==> config.mk <==
export PLATFORM = ihp-sg13g2
export DESIGN_NAME = ifu
export DESIGN_NICKNAME = d
export VERILOG_FILES = /design/src/rtl/ifu.sv
export SDC_FILE = /design/constraint.sdc
export NUM_CORES = 1
export LEC_CHECK = 0
export ABC_AREA = 1
export BUFFER_PORTS_ARGS = -buffer_cell sg13g2_buf_4
export CORE_MARGIN = 17
export CORE_UTILIZATION = 63
export DETAILED_ROUTE_END_ITERATION = 12
export GPL_TIMING_DRIVEN = 0
export PLACE_DENSITY = 0.88
export SLEW_MARGIN = 20
export SYNTH_ARGS = -nofsm -noshare
export SYNTH_HDL_FRONTEND = slang
export SYNTH_SLANG_ARGS = --single-unit
==> constraint.sdc <==
create_clock -name clk -period 5.35 [get_ports clk]
set_input_delay 0.2675 -clock clk [delete_from_list [all_inputs] [get_ports clk]]
set_output_delay 0.2675 -clock clk [all_outputs]
set_load 0.01 [all_outputs]
==> src/rtl/ifu.sv <==
// Instruction fetch unit: fetches words, fills the ID register, and redirects
// on BEQ, with a one-entry skid buffer and a drop state.
module ifu (
    input  logic        clk,
    input  logic        reset,
    output logic        imem_req,
    output logic [31:0] imem_addr,
    input  logic        imem_ack,
    input  logic [31:0] imem_rdata,
    input  logic        npc_sel,
    input  logic        zero,
    input  logic        stall,
    output logic        id_valid,
    output logic [31:0] id_instr,
    output logic [31:0] id_pc
);

    typedef enum logic [1:0] {
        S_FETCH = 2'd0,
        S_BUF   = 2'd1,
        S_DROP  = 2'd2
    } state_t;

    localparam logic [31:0] RESET_PC = 32'h0000_3000;

    state_t      state_q;
    logic [31:0] pc_q;
    logic        id_valid_q;
    logic [31:0] id_instr_q;
    logic [31:0] id_pc_q;
    logic [31:0] buf_q;
    logic [31:0] buf_pc_q;
    logic [31:0] tgt_q;

    logic        consume;
    logic        br;
    logic [31:0] target;
    logic [31:0] pc_inc;

    assign consume = id_valid_q & ~stall;
    assign br      = consume & npc_sel & zero;
    assign target  = id_pc_q + 32'd4
                   + {{14{id_instr_q[15]}}, id_instr_q[15:0], 2'b00};
    assign pc_inc  = pc_q + 32'd4;

    // Request is live whenever we are not parked in the skid buffer.
    assign imem_req  = ~reset & (state_q != S_BUF);
    assign imem_addr = pc_q;
    assign id_valid  = id_valid_q;
    assign id_instr  = id_instr_q;
    assign id_pc     = id_pc_q;

    // Fetch FSM: ID register, skid buffer and redirect bookkeeping.
    always_ff @(posedge clk) begin
        if (reset) begin
            state_q    <= S_FETCH;
            pc_q       <= RESET_PC;
            id_valid_q <= 1'b0;
            id_instr_q <= 32'd0;
            id_pc_q    <= 32'd0;
            buf_q      <= 32'd0;
            buf_pc_q   <= 32'd0;
            tgt_q      <= 32'd0;
        end else begin
            unique case (state_q)
                S_FETCH: begin
                    if (br) begin
                        id_valid_q <= 1'b0;
                        if (imem_ack) begin
                            pc_q <= target;
                        end else begin
                            tgt_q   <= target;
                            state_q <= S_DROP;
                        end
                    end else if (imem_ack) begin
                        pc_q <= pc_inc;
                        if (!id_valid_q || !stall) begin
                            id_instr_q <= imem_rdata;
                            id_pc_q    <= pc_q;
                            id_valid_q <= 1'b1;
                        end else begin
                            buf_q    <= imem_rdata;
                            buf_pc_q <= pc_q;
                            state_q  <= S_BUF;
                        end
                    end else if (consume) begin
                        id_valid_q <= 1'b0;
                    end
                end
                S_BUF: begin
                    if (br) begin
                        pc_q       <= target;
                        id_valid_q <= 1'b0;
                        state_q    <= S_FETCH;
                    end else if (consume) begin
                        id_instr_q <= buf_q;
                        id_pc_q    <= buf_pc_q;
                        id_valid_q <= 1'b1;
                        state_q    <= S_FETCH;
                    end
                end
                S_DROP: begin
                    if (imem_ack) begin
                        pc_q    <= tgt_q;
                        state_q <= S_FETCH;
                    end
                end
                default: begin
                    state_q <= S_FETCH;
                end
            endcase
        end
    end

endmodule

# Yosys cells after proc, flatten, opt, wreduce, memory -nomap -nowiden
# Cells that the tools add are included.
# Widths: inputs -> output; s select.
op_classes:
  order_cmp: 0
  n_eq_ne: 16
  div_mod_pow: 0
  reduce_logical: 12
  n_bitwise: 9
  mul: 0
  n_shift: 0
  muxes: 33
  add_sub_neg: 3
op_table:
  columns: ["op", "count"]
  rows:
  - ["$mux 32", 15]
  - ["$pmux 32 s2", 2]
  - ["$pmux 32 s3", 1]
  - ["$add 32x3->32 const B", 2]
  - ["$add 32x32->32", 1]
  - ["$mux 2", 7]
  - ["$ne 2x2->1 const B", 7]
  - ["$ne 3x3->1 const B", 4]
  - ["$reduce_and 4->1", 3]
  - ["$ne 4x4->1 const B", 2]
  - ["$mux 1", 6]
  - ["$pmux 2 s3", 1]
  - ["$reduce_and 6->1", 1]
  - ["$not 1->1", 5]
  - ["$reduce_and 5->1", 1]
  - ["$and 1x1->1", 4]
  - ["$reduce_and 3->1", 1]
  - ["$reduce_bool 3->1", 1]
  - ["$eq 2x1->1 const B", 1]
  - ["$eq 2x2->1 const B", 1]
  - ["$logic_not 1->1", 2]
  - ["$logic_not 2->1", 1]
  - ["$ne 2x1->1 const B", 1]
  - ["$pmux 1 s2", 1]
  - ["other kinds (2)", 2]
totals:
  n_memories: 0
  romBits: 0
  mem_bits_rw: 0
  output_inout_bits: 98
  register_bits: 195
  latchBits: 0
  input_bits: 38

# Longest topological paths before layout
# Gate-level depths: netlist (run 1).
depth:
  word_depth: 6
  depth_mapped: 37
  mapped_depth_nobuf: 37

# Least setup slack after synthesis (run 1)
# OpenSTA, ideal clock, no wires.
synth_timing:
  path_kind: "flip-flop to flip-flop"
  start: "register pc_q[3] (netlist: imem_addr[3])"
  end: "register pc_q[31] (netlist: imem_addr[31])"
  path_stages_with_launch: 38
  path_slack_ns: 2.545
  period_less_slack_ns: 2.805
  setup_ns: 0.122
  arrival_time_ns: 2.683
  path_buffers: 0
  t_required_ns: 5.228
  path_cell_list: "dfrbpq_1 > nand2_2 > inv_4 > nand2_2 > nor2_2 > inv_2 > nor2_2 > inv_2 > nor2_2 > inv_2 > nor2_2 > inv_2 > nor2_2 > nand2_2 > nor3_2 > nand2_2 > nor2_2 > nand2_2 > [... 2 more ...] > nor2_2 > nand2_2 > nor2_2 > nand2_2 > nor2_2 > nand2_2 > nor2_2 > nand2_2 > nor2_2 > nand2_2 > nor2_2 > nand2_2 > nor2_2 > a21oi_1 > o21ai_1 > a21o_2 > nand2_2 > a21oi_2"
synth_between:
  elab_chain_cells: 4
synth_lines:
  columns: ["element", "line_no", "rtl"]
  rows:
  - ["start: declaration", "27", "logic [31:0] pc_q;"]
  - ["start signal: assignment", "70", "pc_q <= target;"]
  - ["start signal: assignment", "76", "pc_q <= pc_inc;"]
  - ["start signal: assignment", "92", "pc_q <= target;"]
  - ["$add 32x3->32", "44", "assign pc_inc = pc_q + 32'd4;"]
  - ["$mux 32", "75", "end else if (imem_ack) begin"]
  - ["$mux 32", "67", "if (br) begin"]
  - ["$pmux 32 s3", "65", "unique case (state_q)"]
# Every way passes these cells. The select of a mux whose other input is x is not followed.
# A chain may end at the register's enable or synchronous reset.

# Worst setup path in the final report (run 1)
layout_timing:
  start: "register pc_q[3] (netlist: imem_addr[3])"
  end: "register pc_q[30] (netlist: imem_addr[30])"
# The elaborated chain is that of the path after synthesis.

==> results.cfg, run 1 <==
[outcome]
status = complete, but fails checks
violations = fanout limit

[clock_network]
cts_buffer_depth = 3
ctsRootBufferMaster = buf_8
cts_resized = 0
clk_pin_slew_ns = 0.03
clk_latency_ns = 0.38
clock-sinks = 195
cts.htree.levels = 5
cts_hold_buf = 0
cts_setup_buffers = 0
cts_tree = built
cts_made_buffers = 49

[setup_path]
r2r_cells = 37
slowest_delay_ns = 0.28
cp_max_fo = 6
startpoint_type = flop
crit_arrival_ns = 3.74
slowest_stage = dfrbpq_1
r2r-end = imem_addr[30]
worstSetupEndpointType = flop
crit_type = reg2reg
worstPathRequired_ns = 5.60
reg2reg_setup_slack_ns = 1.85
crit_top_cell = nor2_2
rr_startpoint = imem_addr[3]

[power_and_ir_drop]
power_uw = 4040
leakagePower_uw = 0.482
ir_worst_vdd_mv = 3.24
p_per_area_nw_per_um2 = 162

[sta]
timing.final.crit_period_ns = 3.50
final-hold-violation-count = 0
tightestPinTransition_ns = 0.293
finalSetupTns_ns = 0
slew_headroom = 0.883
drv_fanout = 1
rsz0062_at_grt = no
drv_slew = 0
finClkSkew_ns = 0.00653
finalSetupViolCount = 0
fin_crit_sh = 0.654
fmax_mhz = 286

[drt]
metal2_length_um = 23700
wl_metal4_um = 4690
wl_per_cell_um = 27.9
vias_per_cell = 6.14
vias = 11046
metal3WireLength_um = 21600
drtPass1Iterations = 5
ant_nets = 0
wl_um = 50100
drc = 0
drtIter0Drc = 878

[floorplan]
fp-row-count = 45
tap_cells = 0
dieWidth_um = 210
die_h_um = 210
ios = 136
die_area_um2 = 44000
initial_core_util = 0.653
core_area_um2 = 29800

[synth]
synth_xor_area_frac = 0.0500
synth_cells = 1334
synth-seq-cells = 195
yosysWarnings = 1
synth-simple-area-share = 0.120
synth_comb_area_leader = compound AO/OA/AOI/OAI gates
syn-cell-area_um2 = 19500
synth_cell_type_count = 28
syn_area_per_cell_um2 = 14.6
ys_seq_area_frac = 0.491
muxShareOfSynthArea = 0
synth_compound_area_frac = 0.256

[layout]
layout_common_cells = a21oi_1, o21ai_1, dfrbpq_1, tiehi, buf_1
layout_commonest_cell = a21oi_1
n_antenna_cell = 0
final_cell_area_um2 = 24900
synthToLayoutAreaGrowth_pct = 28.2
multi_input_area_um2 = 8290
nFillCells = 1136
utilization = 0.837
drive_gt1_frac = 0.122
nets = 1835
seqCellArea_um2 = 9550
final_cells = 1798

[min_path]
hold_class = in2reg
holdCritStartpoint = imem_rdata[8]
hold_depth = 3
hold-path-endpoint = buf_q[8]

[global_routing]
grt_pass1_wl_um = 76300
grt_pass1_vias = 10750
track_usage = 0.150
gr-total-overflow = 0
grt_max_degree = 17
antenna_found_initial = 0

[place]
gp_congestion = 0.531
dpl.hpwl_um = 39300
port_buffers = 134
place_inst = 1746
dpl-instance-area_um2 = 23400

[flow_run]
max_cap_viol_count = 0
-- metrics by stage --
stage                     hold WS (ns)  worst slack (ns)
after global routing            0.0766              1.54
after global placement           0.276              2.22
final                            0.103              1.85
after detailed placement         0.279              2.02
after floorplan                  0.267              2.54
after CTS                       0.0822              1.94
-- routing by layer --
layer	global-route usage	share of wire
Metal5	0	0.0026
Metal4	0.0179	0.094
Metal3	0.230	0.43
Metal2	0.371	0.47
-- where the power goes --
| group | internal, uW | switching, uW |
|---|---|---|
| registers | 2100 | 64.3 |
| clock network | 889 | 449 |
| logic | 210 | 329 |
| total | 3200 | 842 |
-- sequential cells by signal, indices dropped and copies added, names as in the netlist --
register / cells
tgt_q: 32
id_valid: 1
buf_pc_q: 32
imem_addr: 32
state_q: 2
id_instr: 32
buf_q: 32
id_pc: 32
-- critical path: cells and delay by family, from the launching register on --
| family | cells | cell delay [ns] |
|---|---|---|
| buffers and inverters | 7 | 0.30 |
| and+or+nand+nor | 28 | 2.48 |
| AOI/OAI and AO/OA | 2 | 0.27 |
| DFF | 1 | 0.28 |
-- final cells by class --
type,count,share of cell area
Inverter,171,0.0379
Buffer,91,0.0266
Tie cell,195,0.0568
Multi-Input combinational cell,876,0.332
Sequential cell,195,0.383
Timing Repair Buffer,218,0.102
Clock inverter,3,0.000655
Clock buffer,49,0.0603
-- worst max path at each step --
stage	start	endpoint
global placement	imem_addr[3]	imem_addr[31]
global route	imem_addr[3]	imem_addr[30]
floorplan	imem_addr[3]	imem_addr[31]
detailed placement	imem_addr[3]	imem_addr[31]
finish	imem_addr[3]	imem_addr[30]
CTS	imem_addr[3]	imem_addr[30]
-- synth_stat cells, drive strengths merged --
| master | number | share of area |
|---|---|---|
| tiehi | 1 | 0.00037 |
| nor2 | 140 | 0.055 |
| a21oi | 255 | 0.12 |
| and2 | 8 | 0.0037 |
| nand4 | 2 | 0.0011 |
| a221oi | 47 | 0.035 |
| nor3 | 7 | 0.0036 |
| inv | 171 | 0.049 |
| a21o | 5 | 0.0034 |
| dfrbpq | 195 | 0.49 |
| nand3 | 18 | 0.0084 |
| a22oi | 6 | 0.0033 |
| nand2 | 99 | 0.039 |
| nand2b | 6 | 0.0028 |
| nand3b | 2 | 0.0013 |
| xnor2 | 37 | 0.028 |
| o21ai | 204 | 0.095 |
| nor2b | 10 | 0.0047 |
| xor2 | 30 | 0.022 |
| buf | 91 | 0.034 |
-- logic make-up (layout without fill, tap and decap cells) --
group | after synthesis | in the layout
XOR/XNOR | 67 | 67
AO/OA/AOI/OAI | 517 | 517
AND/OR/NAND/NOR | 292 | 292
flip-flops | 195 | 195
other | 1 | 195
buffers and inverters | 262 | 532
Power figures use the tool's default switching activity.
==> inputs of run 2 (changes only) <==
--- a/config.mk
+++ b/config.mk
@@ -8,10 +8,10 @@
 export ABC_AREA = 1
 export BUFFER_PORTS_ARGS = -buffer_cell sg13g2_buf_4
 export CORE_MARGIN = 17
-export CORE_UTILIZATION = 63
+export CORE_UTILIZATION = 59
 export DETAILED_ROUTE_END_ITERATION = 12
 export GPL_TIMING_DRIVEN = 0
-export PLACE_DENSITY = 0.88
+export PLACE_DENSITY = 0.83
 export SLEW_MARGIN = 20
 export SYNTH_ARGS = -nofsm -noshare
 export SYNTH_HDL_FRONTEND = slang
==> constraint.sdc (replaced) <==
create_clock -name clk -period 3.41 [get_ports clk]
set_input_delay 0.1705 -clock clk [delete_from_list [all_inputs] [get_ports clk]]
set_output_delay 0.1705 -clock clk [all_outputs]
set_load 0.01 [all_outputs]
==> results.cfg, run 2 (synthesis gave the netlist of run 1 again) <==
[outcome]
status = complete, but fails checks
violations = fanout limit

[global_routing]
grt_max_degree = 17
grt_pass1_vias = 10910
track_usage = 0.145
antenna_found_initial = 0
grt_pass1_wl_um = 76500
gr-total-overflow = 0

[setup_path]
worstSetupEndpointType = flop
crit_type = reg2reg
slowest_stage = a221oi_1
critPathLaunch = imem_addr[3]
crit_arrival_ns = 3.46
crit_top_cell = nor2_2
worstPathRequired_ns = 3.66
rr_startpoint = imem_addr[3]
r2r-end = imem_addr[31]
slowest_delay_ns = 0.22
r2r_cells = 35
reg2reg_setup_slack_ns = 0.20
startpoint_type = flop
cp_max_fo = 4

[drt]
ant_nets = 0
drtPass1Iterations = 5
wl_per_cell_um = 27.3
drtIter0Drc = 940
drc = 0
vias_per_cell = 6.04
vias = 11159
wl_um = 50400

[floorplan]
die_area_um2 = 46500
initial_core_util = 0.605
ios = 136
core_area_um2 = 32100
dieWidth_um = 216
tap_cells = 0
fp-row-count = 47
die_h_um = 216

[clock_network]
clk_pin_slew_ns = 0.03
clock-sinks = 195
clk_latency_ns = 0.38
cts.htree.levels = 5
cts_tree = built
ctsRootBufferMaster = buf_8
cts_made_buffers = 49
cts_buffer_depth = 3

[place]
place_inst = 1746
dpl.hpwl_um = 39800
gp_congestion = 0.535
port_buffers = 134
dpl-instance-area_um2 = 23400

[min_path]
hold-path-endpoint = buf_q[11]
hold_depth = 3
hold_class = in2reg
holdCritStartpoint = imem_rdata[11]

[layout]
final_cell_area_um2 = 25500
n_antenna_cell = 0
synthToLayoutAreaGrowth_pct = 31.3
final_cells = 1846
layout_commonest_cell = a21oi_1
drive_gt1_frac = 0.121
layout_common_cells = a21oi_1, o21ai_1, tiehi
nets = 1883

[sta]
finClkSkew_ns = 0.00738
finalSetupTns_ns = 0
timing.final.crit_period_ns = 3.21
fin_crit_sh = 0.941
finalSetupViolCount = 0
drv_fanout = 1
drv_slew = 0
tightestPinTransition_ns = 0.322
fmax_mhz = 312
slew_headroom = 0.872
final-hold-violation-count = 0

[power_and_ir_drop]
ir_worst_vdd_mv = 5.25
combPwrFrac = 0.137
seq_power_share = 0.532
leakagePower_uw = 0.585
p_sw_frac = 0.209
intPower_uw = 5030
p_per_area_nw_per_um2 = 249
clockPowerShare = 0.331
switchingPower_uw = 1330

[flow_run]
max_cap_viol_count = 0
## run 2: cell count changes in the layout (fill, tap and decap cells not counted), sizes merged
cell / delta
dlygate4sd3: +28
buf: +20
## run 2: stage by stage
step | util | hold WS (ns) | power, uW | worst slack, ns
2_1_floorplan | - | 0.267 | 3850 | 0.605
3_3_place_gp | 0.709 | 0.276 | 4180 | 0.287
3_5_place_dp | 0.728 | 0.279 | 4240 | 0.173
4_1_cts | 0.790 | 0.00173 | 6350 | 0.150
5_1_grt | 0.795 | 0.00553 | 6560 | -0.0349
6_report | 0.795 | 0.0240 | 6370 | 0.203
## run 2: power by group through the flow
stage,Clock (uW),Sequential [uW],Combinational [uW]
2_1_floorplan,0,3410,449
3_3_place_gp,0,3410,765
3_5_place_dp,0,3410,824
4_1_cts,2110,3390,854
5_1_grt,2200,3400,953
6_report,2110,3390,870
## run 2: metal layers
layer   track usage  routed length (um)  up-vias
Metal5            0                 115        -
Metal4       0.0114                4310       12
Metal3        0.224               21700      611
Metal2        0.359               24200     5064
Metal1            -                   -     5472
## run 2: layout make-up
cell class | instances | area (um2)
plain buffers | 91 | 662
clock buffers | 49 | 1500
clock inverters | 3 | 16.3
fillers | 1370 | 6600
inverters | 171 | 945
multi-input cells | 876 | 8290
flip-flops and latches | 195 | 9560
tie cells | 195 | 1420
repair buffers | 266 | 3160
## run 2: how the worst max path moves through the flow
| stage | end | slack [ns] | cells past startpoint |
|---|---|---|---|
| detailed placement | imem_addr[31] | 0.17 | 37 |
| floorplan | imem_addr[31] | 0.60 | 37 |
| finish | imem_addr[31] | 0.20 | 35 |
| global route | imem_addr[31] | -0.03 | 37 |
| global placement | imem_addr[31] | 0.29 | 37 |
| CTS | imem_addr[31] | 0.15 | 37 |
## run 2: critical path, delay by kind of cell, from the launching register on
family,cells,cell delay [ns]
AOI/OAI and AO/OA,3,0.43
buffers and inverters,5,0.19
DFF,1,0.20
and+or+nand+nor,27,2.28
## run 2: what timing repair did
action                                 CTS  global route
setup buffers                            0            20
resized for setup                        0             3
hold buffers                            28             0
endpoints found under the hold margin   40             0
setup endpoints to repair                0             3
==> inputs of run 3 (changes only) <==
==> constraint.sdc (replaced) <==
create_clock -name clk -period 3.41 [get_ports clk]
set_input_delay 1.023 -clock clk [delete_from_list [all_inputs] [get_ports clk]]
set_output_delay 1.023 -clock clk [all_outputs]
set_load 0.01 [all_outputs]
==> results.cfg, run 3 (synthesis gave the netlist of run 1 again) <==
[min_path]
holdCritStartpoint = buf_pc_q[31]
hold_class = reg2reg
hold_depth = 2
hold-path-endpoint = buf_pc_q[31]

[sta]
tightestPinTransition_ns = 0.338
drv_fanout = 1
slew_headroom = 0.865
final-hold-violation-count = 0
timing.final.crit_period_ns = 3.20
fin_crit_sh = 0.940
setup_slack_ns = 0.206
finClkSkew_ns = 0.0107
finalSetupViolCount = 0
fmax_mhz = 312
drv_slew = 0
whs_ns = 0.289

[floorplan]
die_h_um = 216
core_area_um2 = 32100
dieWidth_um = 216
tap_cells = 0
die_area_um2 = 46500
initial_core_util = 0.605
fp-row-count = 47
ios = 136

[clock_network]
clk_pin_slew_ns = 0.03
cts_tree = built
clock-sinks = 195
cts.htree.levels = 5
cts_buffer_depth = 3
cts_made_buffers = 49
ctsRootBufferMaster = buf_8
clk_latency_ns = 0.38

[power_and_ir_drop]
switchingPower_uw = 1320
p_per_area_nw_per_um2 = 253
clockPowerShare = 0.332
power_uw = 6340
ir_worst_vdd_mv = 5.26
intPower_uw = 5020
p_sw_frac = 0.209
combPwrFrac = 0.134
leakagePower_uw = 0.602
seq_power_share = 0.534

[flow_run]
max_cap_viol_count = 0

[global_routing]
grt_max_degree = 17
grt_pass1_wl_um = 75600
grt_pass1_vias = 10749
antenna_found_initial = 0
gr-total-overflow = 0
track_usage = 0.143

[setup_path]
crit_top_cell = nor2_2
crit_arrival_ns = 3.46
startpoint_type = flop
slowest_stage = dfrbpq_2
r2r_cells = 37
cp_max_fo = 4
slowest_delay_ns = 0.20
worstSetupEndpointType = flop
crit_type = reg2reg
worstPathRequired_ns = 3.67
reg2reg_setup_slack_ns = 0.21
r2r-end = imem_addr[31]
rr_startpoint = imem_addr[3]

[drt]
drtPass1Iterations = 5
drc = 0
vias_per_cell = 6.09
ant_nets = 0
wl_per_cell_um = 27.5
drtIter0Drc = 858
wl_um = 50000
vias = 11064

[place]
gp_congestion = 0.535
port_buffers = 134
dpl.hpwl_um = 39800
place_inst = 1746
place_ws_ns = 0.173

[layout]
synthToLayoutAreaGrowth_pct = 29.0
nets = 1855
final_cells = 1818
layout_common_cells = a21oi_1, o21ai_1, tiehi
drive_gt1_frac = 0.123
layout_commonest_cell = a21oi_1
multi_input_area_um2 = 8290
n_antenna_cell = 0
nFillCells = 1414
seqCellArea_um2 = 9560

[outcome]
status = complete, but fails checks
violations = fanout limit
-- run 3: critical path: cells and delay by family (launching register included) --
family,cells,cell delay (ns)
and+or+nand+nor,28,2.32
AOI/OAI and AO/OA,4,0.37
buffers and inverters,5,0.19
DFF,1,0.20
-- run 3: how the worst max path moves through the flow --
stage               slack [ns]          from  cells after the start             to
floorplan                 0.60  imem_addr[3]                     37  imem_addr[31]
global placement          0.29  imem_addr[3]                     37  imem_addr[31]
finish                    0.21  imem_addr[3]                     37  imem_addr[31]
detailed placement        0.17  imem_addr[3]                     37  imem_addr[31]
CTS                       0.15  imem_addr[3]                     37  imem_addr[31]
global route             -0.03  imem_addr[3]                     37  imem_addr[31]
-- run 3: final cells by class --
class	count	area share
Sequential cell	195	0.381
Multi-Input combinational cell	876	0.330
Timing Repair Buffer	238	0.108
Clock buffer	49	0.0600
Tie cell	195	0.0564
Inverter	171	0.0377
Buffer	91	0.0264
Clock inverter	3	0.000651
-- run 3: what timing repair did --
item                                    in CTS  in global routing
endpoints found under the setup margin       0                  3
hold buffers                                 0                  0
resized for setup                            0                  3
setup buffers                                0                 20
-- run 3: routing by layer --
metal   vias to the layer above  track usage  wire [um]
Metal5                        -            0        194
Metal4                       27       0.0107       4180
Metal3                      621        0.223      21600
Metal2                     4997        0.355      24000
Metal1                     5419            -          -
-- run 3: power groups by stage --
stage               Sequential [uW]  Clock, uW  Combinational (uW)
global route                   3400       2200                 930
CTS                            3390       2110                 833
floorplan                      3410          0                 449
finish                         3390       2110                 849
global placement               3410          0                 765
detailed placement             3410          0                 824
-- run 3: per-stage QoR --
stage	util	instance area, um2	setup TNS, ns
final	0.780	25100	0
after global routing	0.780	25100	-0.0345
after CTS	0.776	24900	0
after detailed placement	0.728	23400	0
after global placement	0.709	22800	0
after floorplan	-	20900	0
